## src/rtl/imem_loader.sv

```systemverilog
// imem_loader: boot-time writer for the 32-bit instruction memory.
// It receives a byte stream over a valid/ready handshake. The first four bytes
// are a little-endian word count N, followed by 4*N little-endian image bytes.
// Each assembled word is written to consecutive word-aligned byte addresses.
// The CPU is held in reset until the whole image has been written.
//
// Ports:
//   clock       rising-edge system clock
//   reset       asynchronous active-high reset
//   start       one-cycle load request, honoured in IDLE/DONE/ERROR
//   byte_valid  byte_data is valid this cycle
//   byte_data   stream byte
//   byte_ready  loader accepts a byte this cycle (high in LEN and DATA)
//   we          one-cycle instruction memory write strobe
//   waddr       byte address of the write (word aligned)
//   wdata       assembled instruction word
//   cpu_hold    keeps the CPU in reset while high
//   done        level: image loaded successfully
//   error       level: image length exceeded DEPTH
module imem_loader #(
  parameter int WIDTH = 32,
  parameter int DEPTH = 2048
) (
  input  logic             clock,
  input  logic             reset,
  input  logic             start,
  input  logic             byte_valid,
  input  logic [7:0]       byte_data,
  output logic             byte_ready,
  output logic             we,
  output logic [WIDTH-1:0] waddr,
  output logic [WIDTH-1:0] wdata,
  output logic             cpu_hold,
  output logic             done,
  output logic             error
);

  localparam int WCW = $clog2(DEPTH) + 1;

  typedef enum logic [2:0] {
    S_IDLE,
    S_LEN,
    S_DATA,
    S_DONE,
    S_ERROR
  } state_e;

  state_e           state_q;
  logic [1:0]       bcnt_q;
  logic [WCW-1:0]   wcnt_q;
  logic [WIDTH-1:0] len_q;
  logic [WIDTH-1:0] word_q;
  logic             byte_ready_q;
  logic             we_q;
  logic [WIDTH-1:0] waddr_q;
  logic [WIDTH-1:0] wdata_q;
  logic             cpu_hold_q;
  logic             done_q;
  logic             error_q;

  logic             accept;
  logic             restart;
  logic [WIDTH-1:0] len_d;
  logic [WIDTH-1:0] word_d;
  logic [WCW-1:0]   wcnt_d;

  assign accept  = byte_valid & byte_ready_q;
  assign restart = start & ((state_q == S_IDLE) | (state_q == S_DONE) |
                            (state_q == S_ERROR));
  // Bytes shift in from the top so the first byte ends up in bits [7:0].
  assign len_d   = {byte_data, len_q[WIDTH-1:8]};
  assign word_d  = {byte_data, word_q[WIDTH-1:8]};
  assign wcnt_d  = wcnt_q + WCW'(1);

  always_ff @(posedge clock or posedge reset) begin
    if (reset) begin
      state_q      <= S_IDLE;
      bcnt_q       <= '0;
      wcnt_q       <= '0;
      len_q        <= '0;
      word_q       <= '0;
      byte_ready_q <= 1'b0;
      we_q         <= 1'b0;
      waddr_q      <= '0;
      wdata_q      <= '0;
      cpu_hold_q   <= 1'b1;
      done_q       <= 1'b0;
      error_q      <= 1'b0;
    end else begin
      we_q <= 1'b0;
      if (restart) begin
        state_q      <= S_LEN;
        bcnt_q       <= '0;
        wcnt_q       <= '0;
        byte_ready_q <= 1'b1;
        cpu_hold_q   <= 1'b1;
        done_q       <= 1'b0;
        error_q      <= 1'b0;
      end else begin
        case (state_q)
          S_LEN: begin
            if (accept) begin
              len_q  <= len_d;
              bcnt_q <= bcnt_q + 2'd1;
              if (bcnt_q == 2'd3) begin
                if (len_d == '0) begin
                  state_q      <= S_DONE;
                  byte_ready_q <= 1'b0;
                end else if (len_d > WIDTH'(DEPTH)) begin
                  state_q      <= S_ERROR;
                  byte_ready_q <= 1'b0;
                end else begin
                  state_q <= S_DATA;
                end
              end
            end
          end
          S_DATA: begin
            if (accept) begin
              word_q <= word_d;
              bcnt_q <= bcnt_q + 2'd1;
              if (bcnt_q == 2'd3) begin
                // Strobe is registered here, so it appears the cycle after
                // the last byte of the word is accepted.
                we_q    <= 1'b1;
                waddr_q <= WIDTH'(wcnt_q) << 2;
                wdata_q <= word_d;
                wcnt_q  <= wcnt_d;
                if (WIDTH'(wcnt_d) == len_q) begin
                  state_q      <= S_DONE;
                  byte_ready_q <= 1'b0;
                end
              end
            end
          end
          // done/cpu_hold follow one cycle after entering DONE, so they
          // never overlap the final write strobe.
          S_DONE: begin
            done_q     <= 1'b1;
            cpu_hold_q <= 1'b0;
          end
          S_ERROR: begin
            error_q    <= 1'b1;
            cpu_hold_q <= 1'b1;
          end
          default: ;
        endcase
      end
    end
  end

  assign byte_ready = byte_ready_q;
  assign we         = we_q;
  assign waddr      = waddr_q;
  assign wdata      = wdata_q;
  assign cpu_hold   = cpu_hold_q;
  assign done       = done_q;
  assign error      = error_q;

endmodule

```

## config.mk

```make
export PLATFORM = asap7
export DESIGN_NAME = imem_loader
export DESIGN_NICKNAME = d
export VERILOG_FILES = /design/src/rtl/imem_loader.sv
export SDC_FILE = /design/constraint.sdc
export NUM_CORES = 1
export LEC_CHECK = 0
export ABC_AREA = 1
export CAP_MARGIN = 20
export CELL_PAD_IN_SITES_DETAIL_PLACEMENT = 1
export CELL_PAD_IN_SITES_GLOBAL_PLACEMENT = 1
export CORE_MARGIN = 0.5
export CORE_UTILIZATION = 55
export CORNER = BC
export DETAILED_ROUTE_END_ITERATION = 8
export DONT_BUFFER_PORTS = 1
export MAX_ROUTING_LAYER = M5
export PLACE_DENSITY_LB_ADDON = 0.1
export RECOVER_POWER = 50
export SYNTH_ARGS = -nofsm -noshare
export SYNTH_HDL_FRONTEND = slang
export SYNTH_SLANG_ARGS = --single-unit
```

## constraint.sdc

```tcl
# times in ps, capacitances in fF
create_clock -name clock -period 1070 [get_ports clock]
set_clock_uncertainty 15 [all_clocks]
set_input_delay 214 -clock clock [delete_from_list [all_inputs] [get_ports clock]]
set_output_delay 214 -clock clock [all_outputs]
set_load 3 [all_outputs]
```

==> results of run 1 <==
final cells by class:
class,instances,share of cell area
sequential,122,0.444
clock inverter,8,0.00658
clock buffer,24,0.0438
tap,96,0.0269
inverter,137,0.0575
tie,142,0.0596
multi-input combinational,380,0.359
timing repair buffer,3,0.00224
through the flow:
stage,power (mW),std cells,util,worst slack [ps]
6_report,0.480,912,0.618,513
2_1_floorplan,0.280,833,-,523
3_5_place_dp,0.287,879,0.587,479
3_3_place_gp,0.284,879,0.587,485
5_1_grt,0.495,912,0.618,505
4_1_cts,0.482,911,0.618,538
cells in the final DEF, fill, tap and decap left out, types with 2 or more instances in the layout:
cell         count
XOR2x2           8
AO21x1         103
NAND2x2          3
AO22x1           2
AOI21x1         11
BUFx12           3
INVx1          137
AND3x1          58
BUFx8            2
OAI21x1         23
DFFASRHQNx1    122
OR4x1            2
NOR2x2           4
AO32x1           9
NOR3x1           3
INVx4            3
OA21x2           5
BUFx2            4
NAND3x2          2
NAND2x1         41
INVx3            3
TIEHIx1        122
AND2x2           5
BUFx10          16
NAND3x1         12
TIELOx1         20
INVx5            2
NOR2x1          81
logic make-up (layout without fill, tap and decap cells):
group	after synthesis	in the layout	synth area share
simple gates	216	216	0.223
buf+inv	189	172	0.107
compound gates	155	155	0.161
flops	122	122	0.493
xor+xnor	9	9	0.0154
other cells	2	142	0.000932
final timing paths:
kind,slack [ps],start,end
setup / recovery,513,byte_valid,wcnt_q[11]
hold / removal,32,word_q[12],wdata[4]
setup reg to reg,599,state_q[1],wcnt_q[11]
hold reg to reg,32,word_q[12],wdata[4]
max in group asynchronous,653,reset,wcnt_q[7]
min in group asynchronous,170,reset,waddr[13]
critical path, delay by kind of cell:
family | cells | cell delay, ps
AOI/OAI and AO/OA | 1 | 38
buffers and inverters | 1 | 64
and+or+nand+nor | 4 | 215
Yosys cell counts, drive strengths merged:
master / n / area (um^2)
TIELO: 1 / 0.0437
BUF: 52 / 4.02
OR2: 1 / 0.0875
DFFASRHQN: 122 / 46.2
OAI21: 23 / 2.68
OA21: 5 / 0.510
XOR2: 8 / 1.28
OR5: 1 / 0.117
AND5: 1 / 0.117
NOR2: 85 / 7.67
AND3: 59 / 5.16
AO32: 9 / 1.05
AO221: 1 / 0.146
NAND3: 14 / 2.51
AO21: 103 / 9.01
NOR3: 3 / 0.481
OR3: 1 / 0.0875
NAND2: 44 / 4.02
AO22: 2 / 0.262
TIEHI: 1 / 0.0437
OR4: 2 / 0.204
XNOR2: 1 / 0.160
OAI22: 1 / 0.146
AND2: 5 / 0.437
AOI21: 11 / 1.28
INV: 137 / 6.04
power by group:
part / total, mW / switching [mW] / leakage [nW] / internal (mW)
Sequential: 0.171 / 0.0159 / 13.8 / 0.155
Combinational: 0.113 / 0.0745 / 32.4 / 0.0388
Clock: 0.196 / 0.0739 / 4.79 / 0.122
registers in the layout (all words and copies together) (netlist names):
| name | count |
|---|---|
| bcnt_q | 2 |
| len_q | 32 |
| state_q | 3 |
| error | 1 |
| byte_ready | 1 |
| cpu_hold | 1 |
| waddr | 12 |
| wcnt_q | 12 |
| done | 1 |
| word_q | 24 |
| wdata | 32 |
| we | 1 |
layer usage:
layer,global-route usage,vias to the layer above,share of wire
M1,-,2240,-
M2,0.276,3366,0.39
M3,0.217,293,0.50
M4,0.0266,56,0.080
M5,0.0297,0,0.030
M6,-,0,0
M7,-,-,0
==> flow_summary.ini, run 1 <==
[timing]
rsz0062_at_grt = false
slew_violations = 0
setup_viol = 0
final-hold-violation-count = 0
min_period_ps = 557
period_share = 0.521
fin_setup_tns_ps = 0
hold_ws_ps = 32.1
maxSlewHeadroom = 0.404
tightest_slew_ps = 191
max_freq_mhz = 1790

[synthesis]
ys_seq_area_frac = 0.493
yosys_warnings = 1
syn_area_um2 = 93.8
netlist_instances = 693
synthDistinctLibCells = 32
syn_avg_cell_area_um2 = 0.135
ys_seq_elements = 122

[grt]
grt_pass1_vias = 5699
grt_max_degree = 75
grt.overflow.total = 0
grt.total_usage = 0.145
grt_pass1_wl_mm = 2.81

[drt]
drtIter0Drc = 188
dr_wl_m3_um = 855
dr.pass1.iters = 4
drc = 0
via_count = 5955
drt-m2-wl_um = 680
ant_nets = 0
viasPerCell = 6.53
routed_wl_mm = 1.73
wl_per_cell_um = 1.89
routed-wl-m4_um = 138

[placed_design]
dpl-instance-area_um2 = 98.9
portBuffers = 0
gp_congestion = 0.582
dp_hpwl_mm = 1.23

[finish]
synthToLayoutAreaGrowth_pct = 11.0
multi_input_area_um2 = 37.4
fin_area_um2 = 104
nets = 815
fillCellCount = 1292
seq_area_um2 = 46.2
antennaDiodeCount = 0
drive_gt1_frac = 0.0797

[cts]
clk_latency_ps = 61
cts_resized = 0
htree_levels = 4
cts_tree = done
cts_setup_buffers = 0
hold_buffers = 0
clock-sinks = 122
cts_buffers = 17
cts-root-buf = BUFx4
cts_buffer_depth = 2
clk_pin_slew_ps = 12

[floorplan]
start_util = 0.556
dieHeight_um = 14.1
core_um2 = 169
pin_count = 81
die_area_um2 = 198
die_w_um = 14.1
placementRows = 48

[min_path]
min_path_cells = 2
min_path_type = reg -> reg

[power]
ir_drop_v = 0.00144
p_leak_nw = 51.1
powerDensity_nw_per_um2 = 4610

[worst_setup_path]
worstSetupStartpointType = input pin
crit_path_frequent_cell = AND2x2
crit_chain = AND2x2 > AND2x2 > AND3x2 > BUFx3 > NOR2x1 > AO32x1
ff2ff_path_depth = 7
worstPathArrival_ps = 593
crit_slowest_cell = AND3x2
crit_type = in -> reg
required_ps = 1106
slowest_delay_ps = 71
crit_fanout = 58
cp-end-kind = flop

[status]
status = finished, final reports clean

[job]
cap_violations = 0
Note: power is estimated with default switching activity, not from simulation.
==> run 2: changes to the inputs <==
CORE_UTILIZATION = 46   (was 55)
clock period = 510 ps   (was 1070 ps; I/O delays follow)
==> run 2 against run 1 <==
Compared with the run above:
- die area is 18% higher
- global-route usage is 1.5 points lower
- register-to-register slack got worse by 450 ps
- total power grew 120%
- non-clock buffer count is 3 higher
- count of clock-buffer cells in the layout down 1
- first-iteration DRC count grew 0.53%
- largest power group unchanged
- sequential power rose by 110%
- core utilization down 8.9 points
- wire length is 4.6% higher
==> flow_summary.ini, run 2 (synthesis gave the netlist of run 1 again) <==
[status]
status = finished, final reports clean

[drt]
ant_nets = 0
top_layer = M5
dr_wl_m3_um = 887
routed_wl_mm = 1.81
routed-wl-m4_um = 115
wl_per_cell_um = 1.96
viasPerCell = 6.46
drtIter0Drc = 189
drt-m2-wl_um = 743
dr.pass1.iters = 4
via_count = 5966
drc = 0

[finish]
layout_commonest_cell = INVx1
drive_gt1_frac = 0.0855
final_core_util = 0.529
stdcell_count = 923
antennaDiodeCount = 0
synthToLayoutAreaGrowth_pct = 12.4
nets = 818
fin_area_um2 = 106
final_cell_mix = INVx1 (135), DFFASRHQNx1 (122), TIEHIx1 (122), AO21x1 (103), NOR2x1 (81)

[cts]
cts_tree = done
cts_buffer_depth = 2
clk_pin_slew_ps = 13
cts_setup_buffers = 0
hold_buffers = 0
cts-root-buf = BUFx4
cts_buffers = 17
cts_resized = 0
htree_levels = 4
clock-sinks = 122
clk_latency_ps = 64

[worst_setup_path]
crit_slowest_cell = AND3x1
rr_startpoint = state_q[1]
crit_chain = INVx1 > AND3x1 > AND2x2 > INVx2 > NAND2x1 > AND2x2 > AO21x1 > INVx1 > OAI21x1 > NAND2x1
crit_type = reg -> reg
slowest_delay_ps = 64
crit_fanout = 28
worstPathArrival_ps = 389
required_ps = 540
cp-end-kind = flop
ff2ff_path_depth = 10
reg2reg_to = state_q[0]
worstSetupStartpointType = flop
reg2reg_slack_ps = 151

[min_path]
min_path_cells = 1
hold_path_end = wdata[25]
hp-start = byte_data[1]
min_path_type = in -> reg

[timing]
setup_viol = 0
rsz0062_at_grt = false
min_period_ps = 359
setup_slack_ps = 151
slew_violations = 0
period_share = 0.704
tightest_slew_ps = 229
max_freq_mhz = 2780
fin_setup_tns_ps = 0
maxSlewHeadroom = 0.284
final-hold-violation-count = 0

[floorplan]
start_util = 0.471
die_w_um = 15.3
placementRows = 52
pin_count = 81
dieHeight_um = 15.3
core_um2 = 199
die_area_um2 = 234

[placed_design]
pre_cts_ws_ps = 138
dp_cells = 890
dp_hpwl_mm = 1.29
gp_congestion = 0.606
portBuffers = 0
dpl-instance-area_um2 = 99.6

[grt]
grt.overflow.total = 0
grt_pass1_wl_mm = 2.94
grt_pass1_vias = 5836
grt_max_degree = 72
grt.total_usage = 0.130

[job]
cap_violations = 0

[power]
ir_drop_v = 0.00300
p_leak_nw = 51.9
powerDensity_nw_per_um2 = 9850
run 2: worst max-delay path: cells and delay by family, from the launching register on:
family                 cells  cell delay, ps
AO/OA/AOI/OAI              2              41
buffers and inverters      3              75
flip-flops                 1              49
AND/OR/NAND/NOR            5             153
run 2: worst max-delay path by stage:
| stage | start | endpoint | slack, ps | cells after the start |
|---|---|---|---|---|
| floorplan | reset | cpu_hold | 75 | 1 |
| global placement | byte_valid | state_q[2] | 144 | 10 |
| detailed placement | byte_valid | state_q[2] | 138 | 10 |
| CTS | state_q[1] | state_q[0] | 156 | 10 |
| global route | state_q[1] | state_q[2] | 137 | 10 |
| finish | state_q[1] | state_q[0] | 151 | 10 |
run 2: routing by layer:
layer	vias up	track usage
M7	-	-
M4	62	0.0232
M6	0	-
M3	256	0.199
M5	0	0.0286
M2	3402	0.240
M1	2246	-
run 2: report_power, final:
group	leakage [nW]	internal [mW]	switching [mW]
combinational	32.9	0.0831	0.158
clock	5.18	0.272	0.166
sequential	13.8	0.325	0.0344
run 2: cell type report:
cell class                 instances  area, um^2
fill                            1389        93.9
timing repair buffer               6       0.554
clock buffer                      23        4.71
sequential                       122        46.2
multi-input combinational        380        37.4
inverter                         137        6.02
tap                              104        3.03
clock inverter                     9        1.28
tie                              142        6.21
run 2: metrics by stage:
stage | total power, mW | hold slack, ps
finish | 1.04 | 23.3
global route | 1.07 | 19.2
CTS | 1.04 | 23.9
detailed placement | 0.606 | 33.8
global placement | 0.602 | 33.5
floorplan | 0.588 | 31.5
==> run 3: changes to the inputs <==
clock period = 330 ps   (was 510 ps; I/O delays follow)
==> run 3 against run 2 <==
Compared with the run above:
- sequential power grew 54%
- clock power rose by 45%
- fmax is 24% higher
- wire length is 0.61% lower
- combinational power increased by 55%
- count of clock-buffer cells in the layout fell by 3
- via count is 1.3% higher
- largest power group unchanged
- highest routed layer unchanged
==> flow_summary.ini, run 3 (synthesis gave the netlist of run 1 again) <==
[worst_setup_path]
crit_fanout = 10
required_ps = 363
crit_type = reg -> reg
worstPathArrival_ps = 323
cp-end-kind = flop
slowest_delay_ps = 63
worstSetupStartpointType = flop
crit_slowest_cell = DFFASRHQNx1
crit_chain = NOR2x2 > NAND3x2 > NOR2x1 > INVx1 > NAND2x1 > NAND2x1 > NAND2x1 > NOR2x1 > NAND2x1 > OAI21x1 > NAND3x1 > NAND2x1
crit_path_frequent_cell = NAND2x1

[power]
p_sw_mw = 0.564
swShare = 0.361
p_comb_frac = 0.239
clockPowerShare = 0.407
cellInternalPower_mw = 1.00
power_frac_seq = 0.354
ir_drop_v = 0.00452
p_leak_nw = 52.9
powerDensity_nw_per_um2 = 14600

[grt]
grt_max_degree = 53
grt.overflow.total = 0
grt.total_usage = 0.129
grt_pass1_vias = 5872
grt_pass1_wl_mm = 2.94

[timing]
fin_setup_tns_ps = 0
setup_viol = 0
maxSlewHeadroom = 0.343
min_period_ps = 290
max_freq_mhz = 3450
period_share = 0.879
setup_slack_ps = 39.9
final-hold-violation-count = 0
tightest_slew_ps = 210
rsz0062_at_grt = false
slew_violations = 0

[floorplan]
die_w_um = 15.3
pin_count = 81
die_area_um2 = 234
start_util = 0.471
core_um2 = 199
placementRows = 52
dieHeight_um = 15.3

[cts]
clk_pin_slew_ps = 13
clk_latency_ps = 62
cts-root-buf = BUFx4
cts_buffers = 17
htree_levels = 4
clock-sinks = 122
cts_buffer_depth = 2
cts_setup_buffers = 0
cts_tree = done

[placed_design]
dp_hpwl_mm = 1.27
pre_cts_ws_ps = 44.7
dpl-instance-area_um2 = 100
gp_congestion = 0.565
portBuffers = 0

[finish]
final_cell_mix = INVx1 (136), DFFASRHQNx1 (122), TIEHIx1 (122), AO21x1 (103), NOR2x1 (81)
antennaDiodeCount = 0
layout_commonest_cell = INVx1
synthToLayoutAreaGrowth_pct = 13.8
fin_area_um2 = 107
drive_gt1_frac = 0.101
nets = 833

[drt]
drtIter0Drc = 173
viasPerCell = 6.44
wl_per_cell_um = 1.91
routed_wl_mm = 1.80
ant_nets = 0
via_count = 6042
dr.pass1.iters = 3
drc = 0

[job]
cap_violations = 0

[status]
status = finished, final reports clean

[min_path]
min_path_type = in -> reg
run 3: worst max-delay path, delay by kind of cell (launching register included):
family                 cells  cell delay, ps
flip-flops                 1              63
buffers and inverters      1              14
AO/OA/AOI/OAI              1              20
AND/OR/NAND/NOR           10             158
run 3: repair_timing:
| item | in CTS | in global routing |
|---|---|---|
| hold endpoints to repair | 54 | 1 |
| resized for setup | 0 | 0 |
| hold buffers | 10 | 1 |
run 3: area by class of cell:
type	count	area [um^2]
clock buffers	20	4.01
clock inverters	12	1.85
fillers	1416	92.6
inverters	137	6.01
multi-input cells	380	37.4
flip-flops and latches	122	46.2
well taps	104	3.03
tie cells	142	6.21
repair buffers	21	2.01
run 3: power groups by stage:
stage                     combinational [mW]  sequential (mW)  clock [mW]
final                                  0.374            0.554       0.636
after global routing                   0.396            0.558       0.664
after CTS                              0.377            0.554       0.644
after detailed placement               0.371            0.564           0
after global placement                 0.366            0.562           0
after floorplan                        0.348            0.559           0
run 3: worst paths after layout:
check,slack [ps],endpoint,depth (start not counted),start
worst max register to register,40,state_q[0],12,wcnt_q[0]
worst min-delay path,4,wdata[28],2,byte_data[4]
worst min register to register,31,wdata[0],2,word_q[8]
min in group asynchronous,36,waddr[12],2,reset
worst max-delay path,40,state_q[0],12,wcnt_q[0]
max in group asynchronous,123,word_q[26],3,reset
run 3: layer usage:
layer	track usage	wire length, um
M2	0.241	748
M3	0.196	894
M4	0.0275	106
M5	0.0236	46
M6	-	0
M7	-	0
run 3: per-stage QoR:
| stage | util | hold WS (ps) | power, mW | std cells |
|---|---|---|---|---|
| 5_1_grt | 0.536 | 1.63 | 1.62 | 938 |
| 2_1_floorplan | - | 31.5 | 0.906 | 833 |
| 4_1_cts | 0.537 | 1.18 | 1.58 | 937 |
| 6_report | 0.536 | 4.22 | 1.56 | 938 |
| 3_3_place_gp | 0.504 | 32.8 | 0.929 | 895 |
| 3_5_place_dp | 0.504 | 33.3 | 0.935 | 895 |
